--- config.mk ---
export PLATFORM = asap7
export DESIGN_NAME = countdown_timer
export DESIGN_NICKNAME = d
export VERILOG_FILES = /design/src/rtl/countdown_timer_pkg.sv /design/src/rtl/countdown_timer.sv
export SDC_FILE = /design/constraint.sdc
export NUM_CORES = 1
export LEC_CHECK = 0
export BUFFER_PORTS_ARGS = -buffer_cell BUFx2_ASAP7_75t_R
export CAP_MARGIN = 10
export CORE_UTILIZATION = 60
export CORNER = BC
export DETAILED_ROUTE_END_ITERATION = 10
export GPL_TIMING_DRIVEN = 0
export PLACE_DENSITY = 0.85
export SYNTH_ARGS = -nofsm -noshare
export SYNTH_HDL_FRONTEND = slang
export SYNTH_SLANG_ARGS = --single-unit
--- constraint.sdc ---
# times in ps, capacitances in fF
create_clock -name clk -period 470 [get_ports clk]
set_input_delay 94 -clock clk [delete_from_list [all_inputs] [get_ports clk]]
set_output_delay 94 -clock clk [all_outputs]
set_load 0.5 [all_outputs]
--- src/rtl/countdown_timer_pkg.sv ---
// Shared definitions for the FSM lab blocks: state encoding and default counter width.
package countdown_timer_pkg;

  localparam int CNT_W = 8;

  typedef enum logic [1:0] {
    ST_IDLE   = 2'd0,
    ST_RUN    = 2'd1,
    ST_PAUSED = 2'd2
  } state_t;

endpackage

--- src/rtl/countdown_timer.sv ---
// Loadable down-counter with pause, restart and auto-reload; pulses done at terminal count.
import countdown_timer_pkg::*;

module countdown_timer #(
  parameter int N = CNT_W
) (
  input  logic         clk,
  input  logic         reset,
  input  logic [N-1:0] load_val,
  input  logic         start,
  input  logic         pause,
  input  logic         auto_reload,
  output logic [N-1:0] q,
  output logic         busy,
  output logic         done
);

  localparam logic [N-1:0] ONE  = {{(N-1){1'b0}}, 1'b1};
  localparam logic [N-1:0] ZERO = '0;

  state_t       state, state_nxt;
  logic [N-1:0] reload, reload_nxt;
  logic [N-1:0] q_nxt;
  logic         done_nxt;
  logic         busy_nxt;

  always_ff @(posedge clk or posedge reset) begin
    if (reset) begin
      state  <= ST_IDLE;
      q      <= ZERO;
      reload <= ZERO;
      busy   <= 1'b0;
      done   <= 1'b0;
    end else begin
      state  <= state_nxt;
      q      <= q_nxt;
      reload <= reload_nxt;
      busy   <= busy_nxt;
      done   <= done_nxt;
    end
  end

  // Priority: start > terminal count > pause.
  always_comb begin
    state_nxt  = state;
    q_nxt      = q;
    reload_nxt = reload;
    done_nxt   = 1'b0;

    if (start) begin
      q_nxt      = load_val;
      reload_nxt = load_val;
      if (load_val != ZERO) begin
        state_nxt = ST_RUN;
      end else begin
        // Zero-length timer: finishes immediately without ever being busy.
        state_nxt = ST_IDLE;
        done_nxt  = 1'b1;
      end
    end else begin
      unique case (state)
        ST_IDLE: begin
          state_nxt = ST_IDLE;
        end
        ST_RUN: begin
          if (q == ONE) begin
            done_nxt = 1'b1;
            if (auto_reload) begin
              q_nxt = reload;
            end else begin
              q_nxt     = ZERO;
              state_nxt = ST_IDLE;
            end
          end else if (q == ZERO) begin
            // Unreachable in normal operation; fall back to a clean idle.
            state_nxt = ST_IDLE;
          end else if (pause) begin
            state_nxt = ST_PAUSED;
          end else begin
            q_nxt = q - ONE;
          end
        end
        ST_PAUSED: begin
          if (!pause) begin
            state_nxt = ST_RUN;
          end
        end
        default: begin
          state_nxt = ST_IDLE;
          q_nxt     = ZERO;
        end
      endcase
    end

    busy_nxt = (state_nxt != ST_IDLE);
  end

endmodule

Word-level counts from Yosys, hierarchy flattened
Index checks and enable logic that the tools add are counted.
{"block": "classes", "add_sub_neg": 1, "n_eq_ne": 6, "muxes": 18, "n_reduce_logical": 6}
{"op": "$mux W8", "count": 5}
{"op": "$pmux W8 S2", "count": 1}
{"op": "$mux W2", "count": 6}
{"op": "$eq A8 B1 Y1 const B", "count": 1}
{"op": "$logic_not A8 Y1", "count": 1}
{"op": "$ne A4 B4 Y1 const B", "count": 2}
{"op": "$reduce_bool A8 Y1", "count": 1}
{"op": "$sub A8 B1 Y8 const B", "count": 1}
{"op": "$mux W1", "count": 5}
{"op": "$pmux W2 S2", "count": 1}
{"op": "$reduce_and A3 Y1", "count": 1}
{"op": "$eq A2 B1 Y1 const B", "count": 1}
{"op": "$eq A2 B2 Y1 const B", "count": 1}
{"op": "$logic_not A2 Y1", "count": 1}
{"op": "$ne A2 B1 Y1 const B", "count": 1}
{"op": "$reduce_bool A2 Y1", "count": 1}
{"op": "$reduce_or A2 Y1", "count": 1}
{"block": "word_totals", "ff_bits": 20, "input_bits": 13, "output_inout_bits": 10, "wordCells": 36}

Longest topological paths before layout
Gate-level depths: netlist (run 1).
{"block": "depth", "depth_word": 6, "depth_mapped": 8, "mapped_depth_nobuf": 5}

Least setup slack after synthesis (run 1)
No wires, ideal clock.
{"block": "synth_timing", "path_kind": "input to register", "start": "input port start", "end": "register q[5]", "setup_time_ps": 5.7, "arrival_time_ps": 212.0, "required_time_ps": 464.3, "path_slack_ps": 252.3, "cell_stages": 7, "path_buffers": 2, "path_cell_list": "INVx1 BUFx2 NAND2x1 OA31x2 BUFx6f AOI21x1 AO221x2"}
{"block": "synth_between", "elab_chain_len": 2, "elab_cells_between_ends": 5, "classes_between": "eq/ne: 3; mux: 1; reduce/logical: 1"}
{"item": "start: declaration", "line_no": "countdown_timer.sv:10", "text": "input logic start,"}
{"item": "$ne A4 B4 Y1 (no line) or $ne A2 B1 Y1 (tied branches)"}
{"item": "$reduce_and A3 Y1 (no line)"}
{"item": "end signal: assignment", "line_no": "countdown_timer.sv:36", "text": "q <= q_nxt;"}
{"item": "end: declaration", "line_no": "countdown_timer.sv:13", "text": "output logic [N-1:0] q,"}
Parallel ways exist; a longest one is shown, timed or not.
A chain may end at the register's enable or synchronous reset.

Final worst setup path (run 1)
{"block": "layout_timing", "start": "register q[0]", "end": "output port q[0]"}
No word-level cell between the ends.

==> flow_metrics.env, run 1 <==
export IMPL_synth_warnings=1
export IMPL_worst_pin_slew_ps=119
export IMPL_ctsHtreeMaxLevel=1
export IMPL_crit_path_end="q[0]"
export IMPL_firstDrtPassIters=4
export IMPL_grt_pass1_vias=1228
export IMPL_max_freq_mhz=4540
export IMPL_cp_max_fo=6
export IMPL_synth_largest_type_area_fraction_pct=42.5
export IMPL_rrSetupSlack_ps=266
export IMPL_synth_top_cells_by_area="DFFASRHQNx1, AO21x1, OA21x2, NAND2x1, INVx1"
export IMPL_vias=1365
export IMPL_synth_area_sq_um=17.8
export IMPL_grt_total_usage_pct=7.46
export IMPL_multi_input_area_sq_um=8.56
export IMPL_critPathRequiredTime_ps=376
export IMPL_final_layout_size_suffix_gt1_share_pct=33.5
export IMPL_final_instance_count_excl_fill=211
export IMPL_number_of_max_cap_violations=0
export IMPL_worst_r2r_startpoint="q[4]$_DFFE_PP0P_"
export IMPL_rr_worst_depth=6
export IMPL_wire_length_on_m2_um=114
export IMPL_floorplan_die_height_um=7.45
export IMPL_routed_wl_m4_um=35
export IMPL_cts_hold_fix_buffers=0
export IMPL_worstPathArrival_ps=126
export IMPL_period_utilization_post_route_pct=46.9
export IMPL_post_cts_resized_instances=0
export IMPL_postSynth_asyncResetShare_pct=100
export IMPL_nets=188
export IMPL_count_of_final_max_slew_check_failures=0
export IMPL_post_synth_xor_area_fraction_pct=0.899
export IMPL_gate_count_of_the_mapped_netlist=129
export IMPL_synth_adder_area_share_pct=0
export IMPL_gp_congestion=0.503
export IMPL_finalWirelength_um=331
export IMPL_crit_reg2reg_capture="q[2]$_DFFE_PP0P_"
export IMPL_synth_compound_area_share_pct=29.1
export IMPL_drt_vias_per_instance=6.47
export IMPL_finalCriticalPeriod_ps=220
export IMPL_cpPeakStageDelay_ps=43
export IMPL_regArea_sq_um=7.58
export IMPL_synth_ff_type="DFFASRHQNx1"
export IMPL_routedWlPerCell_um=1.57
export IMPL_tritoncts_num_buffers=3
export IMPL_cts_sinks=20
export IMPL_antenna_cells_inserted=0
export IMPL_die_w_um=7.45
export IMPL_top_cell_type_by_total_area_after_synthesis="DFFASRHQNx1"
export IMPL_post_cts_setup_buffers=0
export IMPL_crit_path_start="q[0]$_DFFE_PP0P_"
export IMPL_final_util_pct=78.0
export IMPL_cts_reportedPaths_clkPinSlew_ps=24
export IMPL_m3_wire_length_um=162
export IMPL_portBuffers=22
export IMPL_leakage_nw=9.78
export IMPL_grt_first_pass_wirelength_um=534
export IMPL_grt_setup_unrepaired="no"
export IMPL_synthSimpleGateAreaFrac_pct=18.0
export IMPL_cellPowerDensity_nw_per_um2=7470
export IMPL_holdCritPathClass="reg2reg"
export IMPL_crit_path_start_kind="register"
export IMPL_main_combinational_cell_family_by_area_after_synthesis="compound AO/OA/AOI/OAI gates"
export IMPL_drc=0
export IMPL_area_delta_synth_final_pct=21.1
export IMPL_fillerInstances=149
export IMPL_final_hold_viol_count=0
export IMPL_status="completed"
export IMPL_critical_path_endpoint_type="primary output"
export IMPL_synth_sequential_area_ratio_pct=42.5
export IMPL_vdd_ir_drop_worst_mv=2.98
export IMPL_crit_path_top_delay_cell="DFFASRHQNx1"
export IMPL_maxSlewHeadroom_pct=62.8
export IMPL_drt_initial_drc_count=55
export IMPL_drt_antenna_net_count=0
export IMPL_dpl_cell_count=208
export IMPL_core_sq_um=27.7
export IMPL_synth_distinct_cells=33
export IMPL_cts_root_buf="BUFx2"
export IMPL_worst_skew_pair_late_latency_ps=34
export IMPL_start_util_pct=64.4
export IMPL_tritoncts="built"
export IMPL_ctsLongestPathBuffers=2
export IMPL_finalClockSkew_ps=2.50
export IMPL_postPlaceCellArea_sq_um=21.4
export IMPL_setup_violations=0
export IMPL_io_pin_count=23
export IMPL_criticalPathCategory="reg2out"
export IMPL_die_area_sq_um=55.5
export IMPL_syn_avg_cell_area_sq_um=0.138
export IMPL_critical_path_cell_chain="BUFx3 > INVx2 > BUFx2"
export IMPL_grt_remaining_overflow=0
export IMPL_row_count=19
export IMPL_place_hpwl_um=264
export IMPL_finalSetupTns_ps=0
export IMPL_synth_seq_cells=20
export IMPL_post_route_cell_area_sq_um=21.6
export IMPL_grt_start_max_net_pins=21
==> stage by stage <==
stage / setup WS, ps / hold WS, ps / power (mW)
floorplan: 252 / 45.5 / 0.121
global placement: 229 / 46.6 / 0.134
detailed placement: 227 / 46.7 / 0.135
CTS: 250 / 47.2 / 0.161
global route: 246 / 48.8 / 0.166
finish: 250 / 46.9 / 0.161
==> final cells by class <==
type                    count  share of cell area (%)
multi-input cells          79                    39.6
flip-flops and latches     20                    35.1
repair buffers             22                    7.42
well taps                  38                    5.13
inverters                  22                    4.52
tie cells                  20                    4.05
plain buffers               7                    3.17
clock buffers               3                    1.01
==> metal layers <==
metal	up-vias	share of wire [%]	GRT usage, %
M7	-	0	0
M6	0	0	0
M5	0	5.7	4.21
M4	20	11	1.74
M3	103	49	14.6
M2	726	34	16.1
M1	516	-	-
==> report_power, final <==
| group | internal, mW | switching (mW) | total, mW |
|---|---|---|---|
| Sequential | 0.0618 | 0.00834 | 0.0702 |
| Clock | 0.00875 | 0.0186 | 0.0273 |
| Combinational | 0.0329 | 0.0309 | 0.0638 |
| Total | 0.103 | 0.0579 | 0.161 |
==> worst max-delay path, delay by kind of cell, from the launching register on <==
| kind | cells | cell delay, ps |
|---|---|---|
| DFF | 1 | 43 |
| buffers and inverters | 3 | 48 |
==> cell families after synthesis <==
logic type / Yosys count
DFF: 20
buffers and inverters: 29
AOI/OAI and AO/OA: 45
and+or+nand+nor: 33
xor gates and xnor gates: 1
other: 1
==> worst min path at each step <==
stage	slack, ps	depth (start not counted)	endpoint	from
after floorplan	45	2	reload[0]$_DFFE_PP0P_	reload[0]$_DFFE_PP0P_
after detailed placement	47	2	reload[3]$_DFFE_PP0P_	reload[3]$_DFFE_PP0P_
after global routing	49	2	reload[2]$_DFFE_PP0P_	reload[2]$_DFFE_PP0P_
final	47	2	reload[5]$_DFFE_PP0P_	reload[5]$_DFFE_PP0P_
after CTS	47	2	reload[3]$_DFFE_PP0P_	reload[3]$_DFFE_PP0P_
after global placement	47	2	reload[0]$_DFFE_PP0P_	reload[0]$_DFFE_PP0P_
==> sequential cells by signal, summed over array words and instances (netlist names) <==
register  count
busy          1
done          1
q             8
reload        8
state         2
==> synth_stat cells, types with 2 or more instances <==
| master | instances |
|---|---|
| AND2x2 | 3 |
| BUFx3 | 2 |
| OA21x2 | 10 |
| BUFx2 | 3 |
| AO32x1 | 3 |
| AO221x1 | 3 |
| BUFx6f | 2 |
| AO22x1 | 3 |
| INVx1 | 21 |
| OR2x2 | 3 |
| OR4x1 | 2 |
| AOI21x1 | 3 |
| DFFASRHQNx1 | 20 |
| NAND2x1 | 11 |
| AO221x2 | 2 |
| OAI21x1 | 2 |
| AND3x1 | 6 |
| AO21x1 | 14 |
| AND4x1 | 2 |
==> cell usage in the layout (no fill, tap or decap), types with 2 or more instances in the layout <==
master,netlist,routed
AND2x2,3,3
AND3x1,6,6
AND4x1,2,2
AO21x1,14,14
AO221x1,3,3
AO221x2,2,2
AO22x1,3,3
AO32x1,3,3
AOI21x1,3,3
BUFx2,3,28
BUFx3,2,2
BUFx6f,2,2
DFFASRHQNx1,20,20
INVx1,21,21
NAND2x1,11,11
OA21x2,10,10
OAI21x1,2,2
OR2x2,3,3
OR4x1,2,2
TIEHIx1,1,20
Power figures use the tool's default switching activity.
==> run 2, diff against run 1 <==
--- a/config.mk
+++ b/config.mk
@@ -7,11 +7,11 @@
 export LEC_CHECK = 0
 export BUFFER_PORTS_ARGS = -buffer_cell BUFx2_ASAP7_75t_R
 export CAP_MARGIN = 10
-export CORE_UTILIZATION = 60
+export CORE_UTILIZATION = 51
 export CORNER = BC
 export DETAILED_ROUTE_END_ITERATION = 10
 export GPL_TIMING_DRIVEN = 0
-export PLACE_DENSITY = 0.85
+export PLACE_DENSITY = 0.77
 export SYNTH_ARGS = -nofsm -noshare
 export SYNTH_HDL_FRONTEND = slang
 export SYNTH_SLANG_ARGS = --single-unit
==> constraint.sdc (replaced) <==
# times in ps, capacitances in fF
create_clock -name clk -period 200 [get_ports clk]
set_input_delay 40 -clock clk [delete_from_list [all_inputs] [get_ports clk]]
set_output_delay 40 -clock clk [all_outputs]
set_load 0.5 [all_outputs]
==> run 2 against run 1 <==
Net effect:
- core utilization shrank 12 points
- clock skew is essentially flat
- final cell count grew 4.3%
- largest cell class unchanged
- largest power group is now combinational cells
==> flow_metrics.env, run 2 (synthesis results as in run 1) <==
export IMPL_cts_hold_fix_buffers=0
export IMPL_max_freq_mhz=5080
export IMPL_rr_worst_depth=6
export IMPL_finalClockSkew_ps=2.48
export IMPL_cts_reportedPaths_clkPinSlew_ps=23
export IMPL_worst_skew_pair_late_latency_ps=33
export IMPL_post_layout_total_power_mw=0.390
export IMPL_portBuffers=22
export IMPL_switching_share_pct=35.3
export IMPL_count_of_final_max_slew_check_failures=0
export IMPL_power_internal_mw=0.252
export IMPL_period_utilization_post_route_pct=98.5
export IMPL_antenna_cells_inserted=0
export IMPL_critical_path_cell_chain="AND4x1 > BUFx6f > AND4x2 > AND2x2 > AO221x1 > AO22x2"
export IMPL_finalWirelength_um=341
export IMPL_worst_pin_slew_ps=121
export IMPL_drt_initial_drc_count=27
export IMPL_finalCriticalPeriod_ps=197
export IMPL_post_route_worst_setup_slack_ps=3.00
export IMPL_die_area_sq_um=62.6
export IMPL_postPlaceCellArea_sq_um=21.5
export IMPL_io_pin_count=23
export IMPL_criticalPathCategory="reg2reg"
export IMPL_ctsHtreeMaxLevel=1
export IMPL_setup_violations=0
export IMPL_finalSetupTns_ps=0
export IMPL_maxSlewHeadroom_pct=62.2
export IMPL_cts_sinks=20
export IMPL_switching_power_mw=0.138
export IMPL_post_route_cell_area_sq_um=22.2
export IMPL_place_hpwl_um=273
export IMPL_drc=0
export IMPL_drt_antenna_net_count=0
export IMPL_critPathRequiredTime_ps=222
export IMPL_core_sq_um=33.4
export IMPL_grt_first_pass_wirelength_um=563
export IMPL_topRoutingLayerUsed="M5"
export IMPL_tritoncts_num_buffers=3
export IMPL_vias=1353
export IMPL_routed_wl_m4_um=34
export IMPL_area_delta_synth_final_pct=24.2
export IMPL_cpPeakStageDelay_ps=49
export IMPL_vdd_ir_drop_worst_mv=8.97
export IMPL_critPathTopFamily="simple AND/OR/NAND/NOR gates"
export IMPL_grt_setup_unrepaired="no"
export IMPL_firstDrtPassIters=2
export IMPL_crit_path_top_delay_cell="DFFASRHQNx1"
export IMPL_wire_length_on_m2_um=115
export IMPL_leakage_nw=10.2
export IMPL_status="completed"
export IMPL_layout_top_registers="q: 8 flops, reload: 8 flops, state: 2 flops"
export IMPL_die_w_um=7.92
export IMPL_cts_root_buf="BUFx2"
export IMPL_tritoncts="built"
export IMPL_seq_power_share_pct=41.2
export IMPL_dpl_cell_count=212
export IMPL_routedWlPerCell_um=1.55
export IMPL_final_layout_size_suffix_gt1_share_pct=35.4
export IMPL_row_count=21
export IMPL_worstPathArrival_ps=219
export IMPL_nets=193
export IMPL_ctsLongestPathBuffers=2
export IMPL_grt_start_max_net_pins=21
export IMPL_clock_power_share_pct=16.4
export IMPL_floorplan_die_height_um=7.92
export IMPL_place_worst_setup_slack_ps=-0.414
export IMPL_crit_path_start_kind="register"
export IMPL_hold_path_depth=2
export IMPL_grt_remaining_overflow=0
export IMPL_final_hold_viol_count=0
export IMPL_final_instance_count_excl_fill=220
export IMPL_drt_vias_per_instance=6.15
export IMPL_number_of_max_cap_violations=0
export IMPL_grt_pass1_vias=1318
export IMPL_gp_congestion=0.497
export IMPL_grt_total_usage_pct=7.18
export IMPL_critical_path_endpoint_type="register"
export IMPL_cp_depth=6
export IMPL_holdCritPathClass="in2reg"
export IMPL_critical_path_buffers_and_inverters=1
export IMPL_post_cts_resized_instances=0
export IMPL_start_util_pct=53.5
export IMPL_m3_wire_length_um=174
export IMPL_most_common_layout_cells="BUFx2, INVx1, DFFASRHQNx1, TIEHIx1, AO21x1"
export IMPL_cp_max_fo=7
export IMPL_final_common_cell="BUFx2"
export IMPL_cellPowerDensity_nw_per_um2=17600
export IMPL_power_combinational_fraction_pct=42.4
-- run 2: repair_timing --
item | 4_1_cts | 5_1_grt
endpoints found under the hold margin | 0 | 0
endpoints found under the setup margin | 3 | 6
setup buffers | 2 | 3
-- run 2: per-stage QoR --
step | hold WS, ps | util [%]
finish | 19.0 | 66.4
global route | 17.9 | 66.4
global placement | 46.5 | 64.4
detailed placement | 46.7 | 64.4
CTS | 18.6 | 65.6
floorplan | 40.4 | -
-- run 2: worst paths after layout --
check	startpoint	end	slack, ps
max in group asynchronous	reset	busy$_DFF_PP0_	147
min	load_val[6]	q[6]$_DFFE_PP0P_	19
min reg2reg	reload[5]$_DFFE_PP0P_	reload[5]$_DFFE_PP0P_	47
max reg2reg	q[6]$_DFFE_PP0P_	q[2]$_DFFE_PP0P_	3
min in group asynchronous	reset	q[2]$_DFFE_PP0P_	31
max	q[6]$_DFFE_PP0P_	q[2]$_DFFE_PP0P_	3
-- run 2: area by class of cell --
type / count / area, sq um
tap: 42 / 1.22
sequential: 20 / 7.58
timing repair buffer: 27 / 2.04
buffer: 7 / 0.685
multi-input combinational: 79 / 8.56
inverter: 22 / 0.977
tie: 20 / 0.875
fill: 192 / 11.2
clock buffer: 3 / 0.219
-- run 2: power groups by stage --
stage | combinational, mW | clock (mW) | sequential [mW]
2_1_floorplan | 0.118 | 0 | 0.166
3_3_place_gp | 0.148 | 0 | 0.168
3_5_place_dp | 0.149 | 0 | 0.169
4_1_cts | 0.156 | 0.0657 | 0.163
5_1_grt | 0.173 | 0.0686 | 0.162
6_report | 0.165 | 0.0641 | 0.160
-- run 2: worst register-to-register path, stage by stage, from the launching register on --
cell         delay, ps
DFFASRHQNx1         49
AND4x1              27
BUFx6f              16
AND4x2              33
AND2x2              23
AO221x1             22
AO22x2              16
-- run 2: per-layer routing --
metal	GRT usage, %	vias up
M1	-	526
M2	15.1	713
M3	15.5	95
M4	2.00	19
M5	2.36	0
M6	0	0
M7	0	-
==> run 3, diff against run 2 <==
--- a/config.mk
+++ b/config.mk
@@ -5,6 +5,7 @@
 export SDC_FILE = /design/constraint.sdc
 export NUM_CORES = 1
 export LEC_CHECK = 0
+export ABC_AREA = 1
 export BUFFER_PORTS_ARGS = -buffer_cell BUFx2_ASAP7_75t_R
 export CAP_MARGIN = 10
 export CORE_UTILIZATION = 51
@@ -12,6 +13,7 @@
 export DETAILED_ROUTE_END_ITERATION = 10
 export GPL_TIMING_DRIVEN = 0
 export PLACE_DENSITY = 0.77
+export RECOVER_POWER = 100
 export SYNTH_ARGS = -nofsm -noshare
 export SYNTH_HDL_FRONTEND = slang
 export SYNTH_SLANG_ARGS = --single-unit
==> run 3 against run 2 <==
Net effect:
- largest cell class unchanged
- sequential cell count unchanged
- non-clock buffer count increased by 1
- maximum frequency decreased by 0.25%
- largest power group unchanged
- combinational power increased by 19%
- clock-buffer cell count increased by 1
- first-iteration DRC count decreased by 52%
==> flow_metrics.env, run 3 <==
export IMPL_area_delta_synth_final_pct=24.9
export IMPL_grt_start_max_net_pins=21
export IMPL_start_util_pct=51.9
export IMPL_final_common_cell="BUFx2"
export IMPL_cts_sinks=20
export IMPL_worstPathArrival_ps=220
export IMPL_holdCritPathClass="in2reg"
export IMPL_dpl_cell_count=240
export IMPL_row_count=23
export IMPL_final_util_pct=64.8
export IMPL_critical_path_most_common_cell="NAND2x2"
export IMPL_rr_worst_depth=10
export IMPL_antenna_cells_inserted=0
export IMPL_finalClockSkew_ps=2.49
export IMPL_grt_setup_unrepaired="yes"
export IMPL_synth_area_sq_um=20.2
export IMPL_drt_vias_per_instance=5.49
export IMPL_synth_largest_type_area_fraction_pct=37.6
export IMPL_final_layout_size_suffix_gt1_share_pct=36.5
export IMPL_io_pin_count=23
export IMPL_maxSlewHeadroom_pct=60.6
export IMPL_count_of_final_max_slew_check_failures=0
export IMPL_status="completed"
export IMPL_synth_top_cells_by_area="DFFASRHQNx1, AOI21x1, OAI21x1, NAND2x2, AND2x2"
export IMPL_nets=222
export IMPL_ctsLongestPathBuffers=2
export IMPL_hold_path_depth=3
export IMPL_syn_avg_cell_area_sq_um=0.132
export IMPL_floorplan_die_height_um=8.29
export IMPL_drt_antenna_net_count=0
export IMPL_final_hold_viol_count=0
export IMPL_place_worst_setup_slack_ps=-15.4
export IMPL_worst_skew_pair_late_latency_ps=34
export IMPL_crit_path_start_kind="register"
export IMPL_synth_distinct_cells=23
export IMPL_gate_count_of_the_mapped_netlist=153
export IMPL_finalCriticalPeriod_ps=197
export IMPL_gp_congestion=0.517
export IMPL_leakage_nw=12.9
export IMPL_place_hpwl_um=287
export IMPL_routed_wl_m4_um=22
export IMPL_max_freq_mhz=5060
export IMPL_ctsHtreeMaxLevel=1
export IMPL_routedWlPerCell_um=1.40
export IMPL_critical_path_buffers_and_inverters=3
export IMPL_die_w_um=8.29
export IMPL_m3_wire_length_um=187
export IMPL_portBuffers=22
export IMPL_postSynth_asyncResetShare_pct=100
export IMPL_worst_pin_slew_ps=126
export IMPL_synth_warnings=1
export IMPL_vdd_ir_drop_worst_mv=5.53
export IMPL_firstDrtPassIters=2
export IMPL_grt_first_pass_wirelength_um=604
export IMPL_crit_path_top_delay_cell="DFFASRHQNx1"
export IMPL_critPathRequiredTime_ps=222
export IMPL_cts_reportedPaths_clkPinSlew_ps=26
export IMPL_post_route_worst_setup_slack_ps=2.51
export IMPL_synth_seq_cells=20
export IMPL_drt_initial_drc_count=13
export IMPL_tritoncts="built"
export IMPL_most_common_layout_cells="BUFx2, INVx1, DFFASRHQNx1, TIEHIx1, AOI21x1"
export IMPL_critical_path_cell_chain="BUFx3 > INVx2 > NOR2x1 > NAND2x1 > OAI21x1 > NAND2x2 > NAND2x2 > BUFx12f > OAI21x1 > NAND2x2"
export IMPL_finalWirelength_um=356
export IMPL_synth_ff_type="DFFASRHQNx1"
export IMPL_wire_length_on_m2_um=133
export IMPL_post_route_cell_area_sq_um=25.2
export IMPL_cp_depth=10
export IMPL_grt_total_usage_pct=6.81
export IMPL_synthMostInstantiatedCell="INVx1"
export IMPL_grt_remaining_overflow=0
export IMPL_setup_violations=0
export IMPL_cpPeakStageDelay_ps=52
export IMPL_critPathTopFamily="simple AND/OR/NAND/NOR gates"
export IMPL_layout_top_registers="q: 8 flops, reload: 8 flops, state: 2 flops"
export IMPL_die_area_sq_um=68.7
export IMPL_synth_sequential_area_ratio_pct=37.6
export IMPL_final_instance_count_excl_fill=254
export IMPL_cts_root_buf="BUFx2"
export IMPL_finalSetupTns_ps=0
export IMPL_post_cts_resized_instances=0
export IMPL_drc=0
export IMPL_cp_max_fo=10
export IMPL_cellPowerDensity_nw_per_um2=17600
export IMPL_vias=1394
export IMPL_grt_pass1_vias=1381
export IMPL_number_of_max_cap_violations=0
export IMPL_criticalPathCategory="reg2reg"
export IMPL_period_utilization_post_route_pct=98.7
export IMPL_top_cell_type_by_total_area_after_synthesis="DFFASRHQNx1"
export IMPL_critical_path_endpoint_type="register"
export IMPL_synth_top_cells_by_count="INVx1, DFFASRHQNx1, AOI21x1"
export IMPL_core_sq_um=38.9
export IMPL_tritoncts_num_buffers=3
export IMPL_postPlaceCellArea_sq_um=24.0
run 3: area by class of cell:
| type | instances | area [sq um] |
|---|---|---|
| Fill cell | 195 | 13.7 |
| Multi-Input combinational cell | 99 | 10.7 |
| Sequential cell | 20 | 7.58 |
| Timing Repair Buffer | 32 | 2.46 |
| Inverter | 30 | 1.41 |
| Tap cell | 46 | 1.34 |
| Tie cell | 20 | 0.875 |
| Buffer | 3 | 0.408 |
| Clock buffer | 4 | 0.394 |
run 3: worst min-delay path, stage by stage:
cell    delay [ps]
BUFx2           12
INVx1            5
AO32x1          18
run 3: final timing paths:
path	slack, ps	endpoint	startpoint
setup / recovery	3	q[7]$_DFFE_PP0P_	q[1]$_DFFE_PP0P_
hold / removal	25	done$_DFF_PP0_	load_val[6]
setup reg to reg	3	q[7]$_DFFE_PP0P_	q[1]$_DFFE_PP0P_
hold reg to reg	48	reload[7]$_DFFE_PP0P_	reload[7]$_DFFE_PP0P_
max in group asynchronous	147	q[3]$_DFFE_PP0P_	reset
min in group asynchronous	32	reload[1]$_DFFE_PP0P_	reset
run 3: routing by layer:
metal | vias up | part of all wire (%) | global-route usage (%)
M1 | 569 | - | -
M4 | 14 | 6.2 | 1.77
M7 | - | 0 | 0
M3 | 57 | 53 | 15.2
M2 | 754 | 37 | 14.0
M6 | 0 | 0 | 0
M5 | 0 | 3.7 | 1.99
run 3: logic make-up after synthesis:
family | after synthesis | synth area share (%)
buf+inv | 33 | 9.03
compound gates | 41 | 22.1
xor+xnor | 4 | 3.18
other cells | 1 | 0.217
simple gates | 54 | 27.9
flops | 20 | 37.6
run 3: power breakdown:
| part | internal [mW] | switching, mW | total (mW) |
|---|---|---|---|
| Combinational | 0.0898 | 0.107 | 0.197 |
| Sequential | 0.140 | 0.0145 | 0.155 |
| Clock | 0.0429 | 0.0477 | 0.0906 |
| Total | 0.273 | 0.169 | 0.443 |
run 3: timing repair:
action                                  CTS  global route
endpoints found under the setup margin    4             4
pin swaps                                 2             5
setup buffers                             4             6
hold buffers                              0             0
run 3: through the flow:
stage / power [mW] / hold WS (ps)
final: 0.443 / 25.5
after global routing: 0.457 / 25.4
after CTS: 0.436 / 25.1
after detailed placement: 0.340 / 47.5
after global placement: 0.338 / 46.6
after floorplan: 0.307 / 45.4
